### config.mk
export PLATFORM = ihp-sg13g2
export DESIGN_NAME = fpu_exe_stage
export DESIGN_NICKNAME = d
export VERILOG_FILES = /design/src/rtl/fpu_pkg.sv /design/src/rtl/fpu_mant_div.sv /design/src/rtl/fpu_exe_stage.sv
export SDC_FILE = /design/constraint.sdc
export NUM_CORES = 2
export LEC_CHECK = 0
export ABC_AREA = 1
export BUFFER_PORTS_ARGS = -buffer_cell sg13g2_buf_4
export CORE_ASPECT_RATIO = 1.2
export CORE_MARGIN = 35
export CORE_UTILIZATION = 40
export CTS_CLUSTER_SIZE = 4
export DETAILED_ROUTE_END_ITERATION = 7
export SETUP_SLACK_MARGIN = 0.2
export SYNTH_ARGS = -nofsm -noshare
export SYNTH_HDL_FRONTEND = slang
export SYNTH_SLANG_ARGS = --single-unit
### constraint.sdc
create_clock -name clk -period 7.8 [get_ports clk]
set_clock_uncertainty 0.2 [all_clocks]
set_input_delay 0 -clock clk [delete_from_list [all_inputs] [get_ports clk]]
set_output_delay 0 -clock clk [all_outputs]
set_load 0.05 [all_outputs]
### src/rtl/fpu_pkg.sv
// fpu_pkg: shared op/flag encodings, FSM states and operand classification
// for the FPU execute stage.
package fpu_pkg;
   localparam int OP_ADD = 0;
   localparam int OP_SUB = 1;
   localparam int OP_MUL = 2;
   localparam int OP_DIV = 3;
   localparam int FLG_INV = 0;
   localparam int FLG_DZ  = 1;
   localparam int FLG_OF  = 2;
   localparam int FLG_UF  = 3;

   typedef enum logic [1:0] {IDLE, EXEC, DIV, HOLD} state_t;
   typedef enum logic [1:0] {CLS_ZERO, CLS_INF, CLS_NAN, CLS_NORM} cls_t;

   // Canonical quiet NaN, right-aligned in 64 bits; callers keep the low W bits.
   function automatic logic [63:0] qnan(input int exp_w, input int man_w);
      return (((64'd1 << exp_w) - 64'd1) << man_w) | (64'd1 << (man_w - 1));
   endfunction

   // Denormals classify as zero, so they are flushed everywhere downstream.
   function automatic cls_t classify(input logic e_all1, input logic e_zero, input logic m_zero);
      return e_all1 ? (m_zero ? CLS_INF : CLS_NAN) : e_zero ? CLS_ZERO : CLS_NORM;
   endfunction
endpackage

### src/rtl/fpu_mant_div.sv
// fpu_mant_div: restoring divider for normalised mantissas, one quotient bit
// per cycle, N+1 quotient bits with the integer bit first.
module fpu_mant_div #(
   parameter int N = 24
) (
   input  logic         clk,
   input  logic         rst_n,
   input  logic         start,
   input  logic [N-1:0] num,
   input  logic [N-1:0] den,
   output logic         done,
   output logic [N:0]   quo
);
   localparam int CW = $clog2(N + 2);
   logic [N:0]    r_rem;
   logic [N-1:0]  r_den;
   logic [N:0]    r_quo;
   logic [CW-1:0] r_cnt;
   logic          r_run;
   logic [N+1:0]  w_diff;
   logic          w_bit;
   assign w_diff = {1'b0, r_rem} - {2'b0, r_den};
   assign w_bit  = ~w_diff[N+1];
   assign done   = r_run && r_cnt == '0;
   assign quo    = r_quo;
   always_ff @(posedge clk) begin
      if (!rst_n) begin
         r_rem <= '0;
         r_den <= '0;
         r_quo <= '0;
         r_cnt <= '0;
         r_run <= 1'b0;
      end else if (start) begin
         r_rem <= {1'b0, num};
         r_den <= den;
         r_quo <= '0;
         r_cnt <= CW'(N + 1);
         r_run <= 1'b1;
      end else if (r_cnt != '0) begin
         r_rem <= {w_bit ? N'(w_diff) : r_rem[N-1:0], 1'b0};
         r_quo <= {r_quo[N-1:0], w_bit};
         r_cnt <= r_cnt - 1'b1;
      end else begin
         r_run <= 1'b0;
      end
   end
endmodule

### src/rtl/fpu_exe_stage.sv
// fpu_exe_stage: FPU execute stage; add/sub/mul in one cycle, div through an
// iterative mantissa divider, results held until downstream accepts.
module fpu_exe_stage
   import fpu_pkg::*;
#(
   parameter int EXP_W = 8,
   parameter int MAN_W = 23
) (
   input  logic                     clk,
   input  logic                     rst_n,
   input  logic                     in_valid,
   output logic                     in_ready,
   input  logic [3:0]               op,
   input  logic [EXP_W+MAN_W:0]     a,
   input  logic [EXP_W+MAN_W:0]     b,
   output logic                     out_valid,
   input  logic                     out_ready,
   output logic [EXP_W+MAN_W:0]     result,
   output logic [3:0]               flags,
   output logic                     busy
);
   localparam int W    = 1 + EXP_W + MAN_W;
   localparam int E    = MAN_W + 4;
   localparam int BIAS = 2 ** (EXP_W - 1) - 1;
   localparam int EMAX = 2 ** EXP_W - 1;
   localparam logic [63:0]  QN64    = qnan(EXP_W, MAN_W);
   localparam logic [W-1:0] QNAN    = QN64[W-1:0];
   localparam logic [W-2:0] INF_MAG = {{EXP_W{1'b1}}, {MAN_W{1'b0}}};

   state_t             r_state;
   logic [W-1:0]       r_a, r_b, r_res;
   logic [3:0]         r_op, r_flg;
   logic               r_valid;
   logic               w_accept, w_div_start, w_div_done, w_legal, w_nan;
   logic [MAN_W+1:0]   w_quo;
   logic [EXP_W-1:0]   w_ea, w_eb, w_be, w_se, w_d;
   logic [MAN_W:0]     w_ma, w_mb, w_bm, w_sm;
   logic               w_sa, w_sbe, w_sx, w_swap, w_bs, w_ss, w_stk;
   cls_t               w_ca, w_cb;
   logic [E-1:0]       w_bx, w_sxx, w_sh, w_norm;
   logic [E:0]         w_sum;
   int                 w_lz, w_pe, w_qe;
   logic [2*MAN_W+1:0] w_prod;
   logic [MAN_W-1:0]   w_pm, w_qm;
   logic [W-1:0]       w_res;
   logic [3:0]         w_flg;

   assign w_accept    = in_valid && in_ready;
   assign w_div_start = w_accept && op == 4'b1000;
   assign in_ready    = rst_n && r_state == IDLE;
   assign busy        = r_state != IDLE;
   assign out_valid   = r_valid;
   assign result      = r_res;
   assign flags       = r_flg;

   fpu_mant_div #(.N(MAN_W + 1)) u_div (
      .clk   (clk),
      .rst_n (rst_n),
      .start (w_div_start),
      .num   ({1'b1, a[MAN_W-1:0]}),
      .den   ({1'b1, b[MAN_W-1:0]}),
      .done  (w_div_done),
      .quo   (w_quo)
   );

   assign w_ea  = r_a[W-2 -: EXP_W];
   assign w_eb  = r_b[W-2 -: EXP_W];
   assign w_ca  = classify(&w_ea, ~|w_ea, ~|r_a[MAN_W-1:0]);
   assign w_cb  = classify(&w_eb, ~|w_eb, ~|r_b[MAN_W-1:0]);
   assign w_ma  = w_ca == CLS_NORM ? {1'b1, r_a[MAN_W-1:0]} : '0;
   assign w_mb  = w_cb == CLS_NORM ? {1'b1, r_b[MAN_W-1:0]} : '0;
   assign w_sa  = r_a[W-1];
   assign w_sbe = r_b[W-1] ^ r_op[OP_SUB];
   assign w_sx  = r_a[W-1] ^ r_b[W-1];
   assign w_legal = $onehot(r_op);
   assign w_nan   = w_ca == CLS_NAN || w_cb == CLS_NAN;

   // Add/sub: align the smaller magnitude with 3 guard bits; the sticky bit is
   // subtracted so that effective subtraction still truncates toward zero.
   assign w_swap = {w_eb, w_mb} > {w_ea, w_ma};
   assign w_be   = w_swap ? w_eb : w_ea;
   assign w_se   = w_swap ? w_ea : w_eb;
   assign w_bm   = w_swap ? w_mb : w_ma;
   assign w_sm   = w_swap ? w_ma : w_mb;
   assign w_bs   = w_swap ? w_sbe : w_sa;
   assign w_ss   = w_swap ? w_sa : w_sbe;
   assign w_d    = w_be - w_se;
   assign w_bx   = {w_bm, 3'b0};
   assign w_sxx  = {w_sm, 3'b0};
   assign w_sh   = int'(w_d) >= E ? '0 : w_sxx >> w_d;
   assign w_stk  = int'(w_d) >= E ? |w_sm : (w_sh << w_d) != w_sxx;
   assign w_sum  = (w_bs ^ w_ss) ? {1'b0, w_bx} - {1'b0, w_sh} - {{E{1'b0}}, w_stk}
                                 : {1'b0, w_bx} + {1'b0, w_sh};
   assign w_norm = w_sum[E-1:0] << w_lz;

   always_comb begin
      w_lz = E;
      for (int i = 0; i < E; i++) if (w_sum[i]) w_lz = E - 1 - i;
   end

   assign w_prod = {{(MAN_W+1){1'b0}}, w_ma} * {{(MAN_W+1){1'b0}}, w_mb};
   assign w_pe   = int'(w_ea) + int'(w_eb) - BIAS + int'(w_prod[2*MAN_W+1]);
   assign w_pm   = w_prod[2*MAN_W+1] ? MAN_W'(w_prod >> (MAN_W + 1)) : MAN_W'(w_prod >> MAN_W);
   assign w_qe   = int'(w_ea) - int'(w_eb) + BIAS - 1 + int'(w_quo[MAN_W+1]);
   assign w_qm   = w_quo[MAN_W+1] ? MAN_W'(w_quo >> 1) : MAN_W'(w_quo);

   function automatic logic [W+3:0] pack(input logic s, input int e, input logic [MAN_W-1:0] m);
      return e >= EMAX ? {4'b0100, s, INF_MAG} : e <= 0 ? {4'b1000, s, {(W-1){1'b0}}}
                       : {4'b0000, s, EXP_W'(e), m};
   endfunction

   always_comb begin
      w_flg = 4'b0001;
      w_res = QNAN;
      if (w_legal && w_nan)
         w_flg = '0;
      else if (w_legal && r_op[OP_MUL]) begin
         if (!((w_ca == CLS_ZERO && w_cb == CLS_INF) || (w_ca == CLS_INF && w_cb == CLS_ZERO)))
            {w_flg, w_res} = (w_ca == CLS_INF || w_cb == CLS_INF) ? {4'b0, w_sx, INF_MAG}
                           : (w_ca == CLS_ZERO || w_cb == CLS_ZERO) ? {4'b0, w_sx, {(W-1){1'b0}}}
                           : pack(w_sx, w_pe, w_pm);
      end else if (w_legal && r_op[OP_DIV]) begin
         if (!(w_ca == w_cb && w_ca != CLS_NORM))
            {w_flg, w_res} = w_ca == CLS_INF ? {4'b0, w_sx, INF_MAG}
                           : w_cb == CLS_INF ? {4'b0, w_sx, {(W-1){1'b0}}}
                           : w_cb == CLS_ZERO ? {4'b0010, w_sx, INF_MAG}
                           : w_ca == CLS_ZERO ? {4'b0, w_sx, {(W-1){1'b0}}}
                           : pack(w_sx, w_qe, w_qm);
      end else if (w_legal) begin
         if (!(w_ca == CLS_INF && w_cb == CLS_INF && w_sa != w_sbe))
            {w_flg, w_res} = w_ca == CLS_INF ? {4'b0, w_sa, INF_MAG}
                           : w_cb == CLS_INF ? {4'b0, w_sbe, INF_MAG}
                           : w_sum == '0 ? {(W+4){1'b0}}
                           : w_sum[E] ? pack(w_bs, int'(w_be) + 1, MAN_W'(w_sum >> 4))
                           : pack(w_bs, int'(w_be) - w_lz, MAN_W'(w_norm >> 3));
      end
   end

   always_ff @(posedge clk) begin
      if (!rst_n) begin
         r_state <= IDLE;
         r_valid <= 1'b0;
         r_res   <= '0;
         r_flg   <= '0;
         r_a     <= '0;
         r_b     <= '0;
         r_op    <= '0;
      end else begin
         case (r_state)
            IDLE: if (w_accept) begin
               r_a     <= a;
               r_b     <= b;
               r_op    <= op;
               r_state <= w_div_start ? DIV : EXEC;
            end
            EXEC: begin
               r_res   <= w_res;
               r_flg   <= w_flg;
               r_valid <= 1'b1;
               r_state <= HOLD;
            end
            DIV: if (w_div_done) begin
               r_res   <= w_res;
               r_flg   <= w_flg;
               r_valid <= 1'b1;
               r_state <= HOLD;
            end
            HOLD: if (out_ready) begin
               r_valid <= 1'b0;
               r_state <= IDLE;
            end
            default: r_state <= IDLE;
         endcase
      end
   end
endmodule

Yosys cells after proc, flatten, opt, wreduce, memory -nomap -nowiden:

Cells that the tools add are included.

* shift-type cells: 3
* mux-type cells: 97
* equal/unequal tests: 19
* order comparisons: 10
* $mul: 1
* add/subtract/negate cells: 18
* reductions and logical operators: 38
* bitwise logic cells: 5

Operators with widths (count)
* 32-bit two-way mux: 34
* 36-bit two-way mux: 18
* 24-bit two-way mux: 7
* 32-bit one-hot mux with 2 select lines: 1
* 24-bit by 24-bit multiplier with 48-bit output: 1
* 23-bit two-way mux: 2
* 23-bit OR reduction: 2
* 32-bit by 9-bit greater-or-equal comparator with 1-bit output (second input constant): 1
* 32-bit greater-than comparator: 1
* 32-bit by 1-bit <= comparator with 1-bit output (second input constant): 1
* 4-bit two-way mux: 8
* 27-bit by 32-bit left shift with 26-bit output: 1
* 9-bit by 32-bit subtractor with 32-bit output: 1
* 27-bit by 27-bit adder with 28-bit output: 1
* 28-bit logical NOT: 1
* 28-bit two-way mux: 1
* 27-bit by 27-bit subtractor with 28-bit output: 1
* 28-bit by 1-bit subtractor with 28-bit output: 1
* 27-bit two-way mux: 1
* 27-bit != test: 1
* 27-bit by 8-bit left shift with 27-bit output: 1
* 27-bit by 8-bit >> shifter with 27-bit output: 1
* 25-bit by 24-bit subtractor with 26-bit output: 1
* 24-bit OR reduction: 1
* other kinds (48): 102

* register bits after elaboration: 187
* input port bits: 72
* logic and storage cells: 205
* output and inout bits: 39

Depth between registers and ports, before layout:

* depth after elaboration: 57
* mapped depth: 107
* gate-level depth less buffers: 98

By module:

Synthesis repeated with hierarchy kept, for this count alone.

* cells, all modules: 7129
* area total of the unflattened synthesis: 79272.1 um^2

Modules (own cells, without submodules)
* fpu_exe_stage: sequential area each 5241.8 um^2, instances 1, cells each 6528, area each 70681.8 um^2
* fpu_mant_div: sequential area each 3919.1 um^2, instances 1, cells each 601, area each 8590.2 um^2

Worst setup path before layout:

Ideal clock, no wire load.

* path kind: register to register
* from: register r_a[25]
* to: register r_res[9] (netlist: result[9])
* required time: 7.476 ns
* buffers on the path: 10
* cell stages (with the launch flop): 79
* setup slack: 0.832 ns
* data arrival time: 6.644 ns
* period minus slack after synthesis: 6.968 ns
* library setup time: 0.124 ns
* cell sequence: dfrbpq_1 > buf_16 > nor2_2 > nand2_2 > inv_2 > nand2_2 > buf_8 > nand2_2 > buf_16 > buf_16 > nor2_2 > inv_8 > buf_16 > nor2_1 > xor2_1 > xor2_1 > xor2_1 > xor2_1 > [43 not listed] > nor2_2 > nand2_1 > nor2b_2 > nand2_1 > nor2b_1 > nand3_1 > buf_4 > xnor2_1 > nand2_2 > o21ai_1 > buf_4 > nor2b_2 > buf_8 > buf_16 > nand2_1 > a21oi_1 > o21ai_1 > a21oi_2

* cells in the longest elaborated chain, start to end: 57
* elaborated cells between the ends (all ways): 116
* those cells by class: add/sub: 13; mul: 1; order compare: 10; eq/ne: 6; shift: 3; mux: 67; bitwise: 1; reduce/logical: 15

Ends and longest elaborated chain
* from (decl): line fpu_exe_stage.sv:31 `logic [W-1:0] r_a, r_b, r_res;`
* from (signal assigned): line fpu_exe_stage.sv:145 `r_a <= '0;`
* from (signal assigned): line fpu_exe_stage.sv:151 `r_a <= a;`
* 8-bit OR reduction: line fpu_exe_stage.sv:68 `assign w_ca = classify(&w_ea, ~|w_ea, ~|r_a[MAN_W-1:0]);`
* 2-bit two-way mux (2 in series): line fpu_pkg.sv:23 `return e_all1 ? (m_zero ? CLS_INF : CLS_NAN) : e_zero ? CLS_ZERO : CLS_NORM;`
* 2-bit == test: line fpu_exe_stage.sv:70 `assign w_ma = w_ca == CLS_NORM ? {1'b1, r_a[MAN_W-1:0]} : '0;`
* 24-bit two-way mux: line fpu_exe_stage.sv:70
* 32-bit greater-than comparator: line fpu_exe_stage.sv:80 `assign w_swap = {w_eb, w_mb} > {w_ea, w_ma};`
* 8-bit two-way mux, on equally long branches: line fpu_exe_stage.sv:81, fpu_exe_stage.sv:82
* 8-bit subtractor: line fpu_exe_stage.sv:87 `assign w_d = w_be - w_se;`
* 27-bit by 8-bit >> shifter with 27-bit output / 8-bit by 5-bit greater-or-equal comparator with 1-bit output (equally long branches): line fpu_exe_stage.sv:90, fpu_exe_stage.sv:91
* [40 not listed]
* 36-bit two-way mux: line fpu_exe_stage.sv:131 `{w_flg, w_res} = w_ca == CLS_INF ? {4'b0, w_sa, INF_MAG}`
* 32-bit two-way mux: line fpu_exe_stage.sv:130 `if (!(w_ca == CLS_INF && w_cb == CLS_INF && w_sa != w_sbe))`
* 32-bit two-way mux: line fpu_exe_stage.sv:129 `end else if (w_legal) begin`
* 32-bit two-way mux: line fpu_exe_stage.sv:122 `end else if (w_legal && r_op[OP_DIV]) begin`
* 32-bit two-way mux: line fpu_exe_stage.sv:117 `else if (w_legal && r_op[OP_MUL]) begin`
* 32-bit two-way mux (*): line fpu_exe_stage.sv:115 `if (w_legal && w_nan)`
* 32-bit two-way mux: line fpu_exe_stage.sv:162 `DIV: if (w_div_done) begin`
* 32-bit one-hot mux with 2 select lines (*): line fpu_exe_stage.sv:149 `case (r_state)`
* to (signal assigned): line fpu_exe_stage.sv:157 `r_res <= w_res;`
* to (signal assigned): line fpu_exe_stage.sv:163 `r_res <= w_res;`
* to (decl): line fpu_exe_stage.sv:31

Every way passes the cells marked *; elsewhere a longest branch is shown, timed or not. The select of a mux whose other input is x is not followed.
A chain may end at the register's enable or synchronous reset.

Final worst setup path:

* from: register r_a[23]
* to: register r_res[7] (netlist: result[7])

Same word-level chain as after synthesis.

==> flow_metrics.py <==
metrics = {
    "setup_path": {
        "endpoint_kind": "register",
        "crit_type": "reg -> reg",
        "path_common_cell": "buf_1",
        "critPathLaunchType": "register",
        "crit_fanout": 8,
        "rrSetupSlack_ps": -540,
        "slowest_delay_ps": 210,
        "cpLargestDelayFamily": "buffers and inverters",
        "cp.required_ps": 7770,
        "arrival_ps": 8310,
        "worst-path-buf-inv": 49,
        "slowest_stage": "dfrbpq_2",
    },
    "global_route": {
        "antenna_found_initial": 0,
        "grt_pass1_wl_mm": 331,
        "grt.total_usage_pct": 10.7,
        "first_global_vias": 47700,
        "grt_max_degree": 17,
        "overflow": 0,
    },
    "place": {
        "dpl.hpwl_mm": 186,
        "portBuffers": 110,
        "dp_slack_ps": -533,
        "postPlaceCellArea_mm2": 0.0855,
        "gp_congestion": 0.569,
    },
    "layout": {
        "drive_gt1_share_pct": 9.81,
        "finalNetCount": 9012,
        "antenna_cells": 0,
        "final_area_mm2": 0.0928,
        "area_delta_synth_final_pct": 21.2,
    },
    "logic_synthesis": {
        "yosys_register_bits": 187,
        "yosys-top-cells-count": "1191 x nand2_1, 798 x nor2_1, 798 x xor2_1",
        "synthTopCellsByArea": "xor2_1 15%, dfrbpq_1 12%, nand2_1 11%",
        "ys.flop_type": "dfrbpq_1",
        "synth.distinct_cells": 41,
        "synth_top_area_share_pct": 15.1,
        "yosys_warnings": 1,
        "synth_top_area_cell": "xor2_1",
        "syn_area_per_cell_um2": 10.9,
        "synth_cells": 7008,
        "ys_seq_area_share_pct": 12.0,
        "synth.most_common_cell": "nand2_1",
        "syn_area_mm2": 0.0765,
    },
    "sta": {
        "tightestPinTransition_ps": 671,
        "timing.fmax_mhz": 120,
        "period_needed_ps": 8340,
        "drv_slew": 0,
        "rsz0062_at_grt": "yes",
        "drv_fanout": 1,
        "period_share_pct": 107,
        "hold_viol": 0,
        "relSlewSlack_pct": 73.2,
        "finalWorstSetupSlack_ps": -541,
        "finalSetupViolCount": 34,
    },
    "clock_network": {
        "cts_buffer_depth": 3,
        "cts_htree_levels": 5,
        "clkSinkCount": 187,
        "insertion_delay_ps": 300,
        "cts_inserted_buffers": 49,
        "clk_root_buffer_cell": "buf_16",
        "cts.clk_slew.worst_paths_ps": 20,
        "tritoncts": "built",
    },
    "routing": {
        "drtIter0Drc": 3914,
        "avgRoutedWirePerCell_um": 24.8,
        "antenna_left": 0,
        "drt_first_pass_iters": 5,
        "vias": 52200,
        "routed_wl_mm": 222,
        "viasPerCell": 5.84,
        "drc": 0,
    },
    "floorplan": {
        "dieHeight_um": 549,
        "start_util_pct": 40.3,
        "coreArea_mm2": 0.190,
        "dieArea_mm2": 0.258,
        "ios": 111,
        "well_tap_count": 0,
        "num_rows": 126,
        "fp.dieW_um": 469,
    },
    "outcome": {
        "status": "finished, violations left",
        "violations": "max-fanout violations, negative setup slack",
    },
    "worst_hold_path": {
        "hp-class": "in -> reg",
    },
    "job": {
        "cap_violations": 0,
    },
}
==> layer usage <==
layer | GRT usage, % | routed length, µm | vias to the layer above
Metal5 | 0.0156 | 422 | -
Metal4 | 1.52 | 24800 | 50
Metal3 | 15.3 | 87700 | 2691
Metal2 | 27.2 | 109000 | 23400
Metal1 | - | - | 26100
==> cells in the final DEF, fill, tap and decap left out, types with 152 or more instances in the layout <==
cell type	Yosys	routed
nand3_1	418	418
a21o_1	276	276
nand2_2	150	219
tiehi	1	187
buf_4	39	152
xor2_1	798	798
inv_1	508	510
buf_1	222	1704
dfrbpq_1	187	172
xnor2_1	305	305
a21oi_1	464	439
nand2_1	1191	1122
and2_1	287	287
nor2_1	798	777
nor2b_1	169	158
o21ai_1	462	462
==> path summary, 6_finish.rpt <==
check / startpoint / endpoint / depth (start not counted)
max: r_a[23]$_SDFFE_PN0P_ / result[7]$_SDFFE_PN0P_ / 85
min: b[14] / u_div.r_den[14]$_SDFFE_PN0P_ / 4
max reg2reg: r_a[23]$_SDFFE_PN0P_ / result[7]$_SDFFE_PN0P_ / 85
min reg2reg: r_b[16]$_SDFFE_PN0P_ / r_b[16]$_SDFFE_PN0P_ / 2
==> sequential cells by signal, summed over array words and instances, names as in the netlist, 2 cells and up <==
| name | cells |
|---|---|
| r_a | 32 |
| r_b | 32 |
| result | 32 |
| u_div.quo | 25 |
| u_div.r_rem | 25 |
| u_div.r_den | 24 |
| u_div.r_cnt | 5 |
| flags | 4 |
| r_op | 4 |
| r_state | 2 |
==> area by class of cell <==
cell class	instances	area (µm²)
clock buffers	49	2220
clock inverters	5	27.2
fillers	12000	97200
inverters	556	3250
multi-input cells	5834	58200
flip-flops and latches	187	9190
tie cells	187	1360
repair buffers	2125	18600
==> through the flow <==
| stage | hold slack (ps) | TNS, ps | utilization [%] | std cells |
|---|---|---|---|---|
| finish | 89.5 | -5840 | 48.8 | 8943 |
| global route | 56.3 | -30360 | 48.8 | 8943 |
| CTS | 40.3 | -16.9 | 48.4 | 8873 |
| detailed placement | -21.4 | -13280 | 45.0 | 8477 |
| global placement | -19.7 | -8000 | 45.0 | 8477 |
| floorplan | -100 | 0 | - | 7194 |
==> cells by family (layout without fill, tap and decap cells) <==
group | after synthesis | after routing | synth area share, %
muxes | 25 | 25 | 0.602
other | 1 | 187 | 0.00948
buffers and inverters | 986 | 2735 | 12.8
AOI/OAI and AO/OA | 1331 | 1331 | 17.6
and+or+nand+nor | 3375 | 3375 | 36.2
DFF | 187 | 187 | 12.0
xor gates and xnor gates | 1103 | 1103 | 20.9
==> worst reg2reg max path: cells and delay by family (launching register included) <==
family,cells,stage delay (ps)
compound gates,7,810
flops,1,210
buf+inv,49,3850
xor+xnor,13,1930
simple gates,16,1230
==> what timing repair did <==
| item | 4_1_cts | 5_1_grt |
|---|---|---|
| gates resized for setup | 167 | 91 |
| setup buffers | 266 | 70 |
| pin swaps | 117 | 101 |
| endpoints found under the setup margin | 34 | 34 |
| hold buffers | 76 | 0 |
| hold endpoints to repair | 131 | 0 |
Power is left out: the tool's default activity adds up to more than one toggle a clock period on the data nets, which glitch-free logic cannot reach.
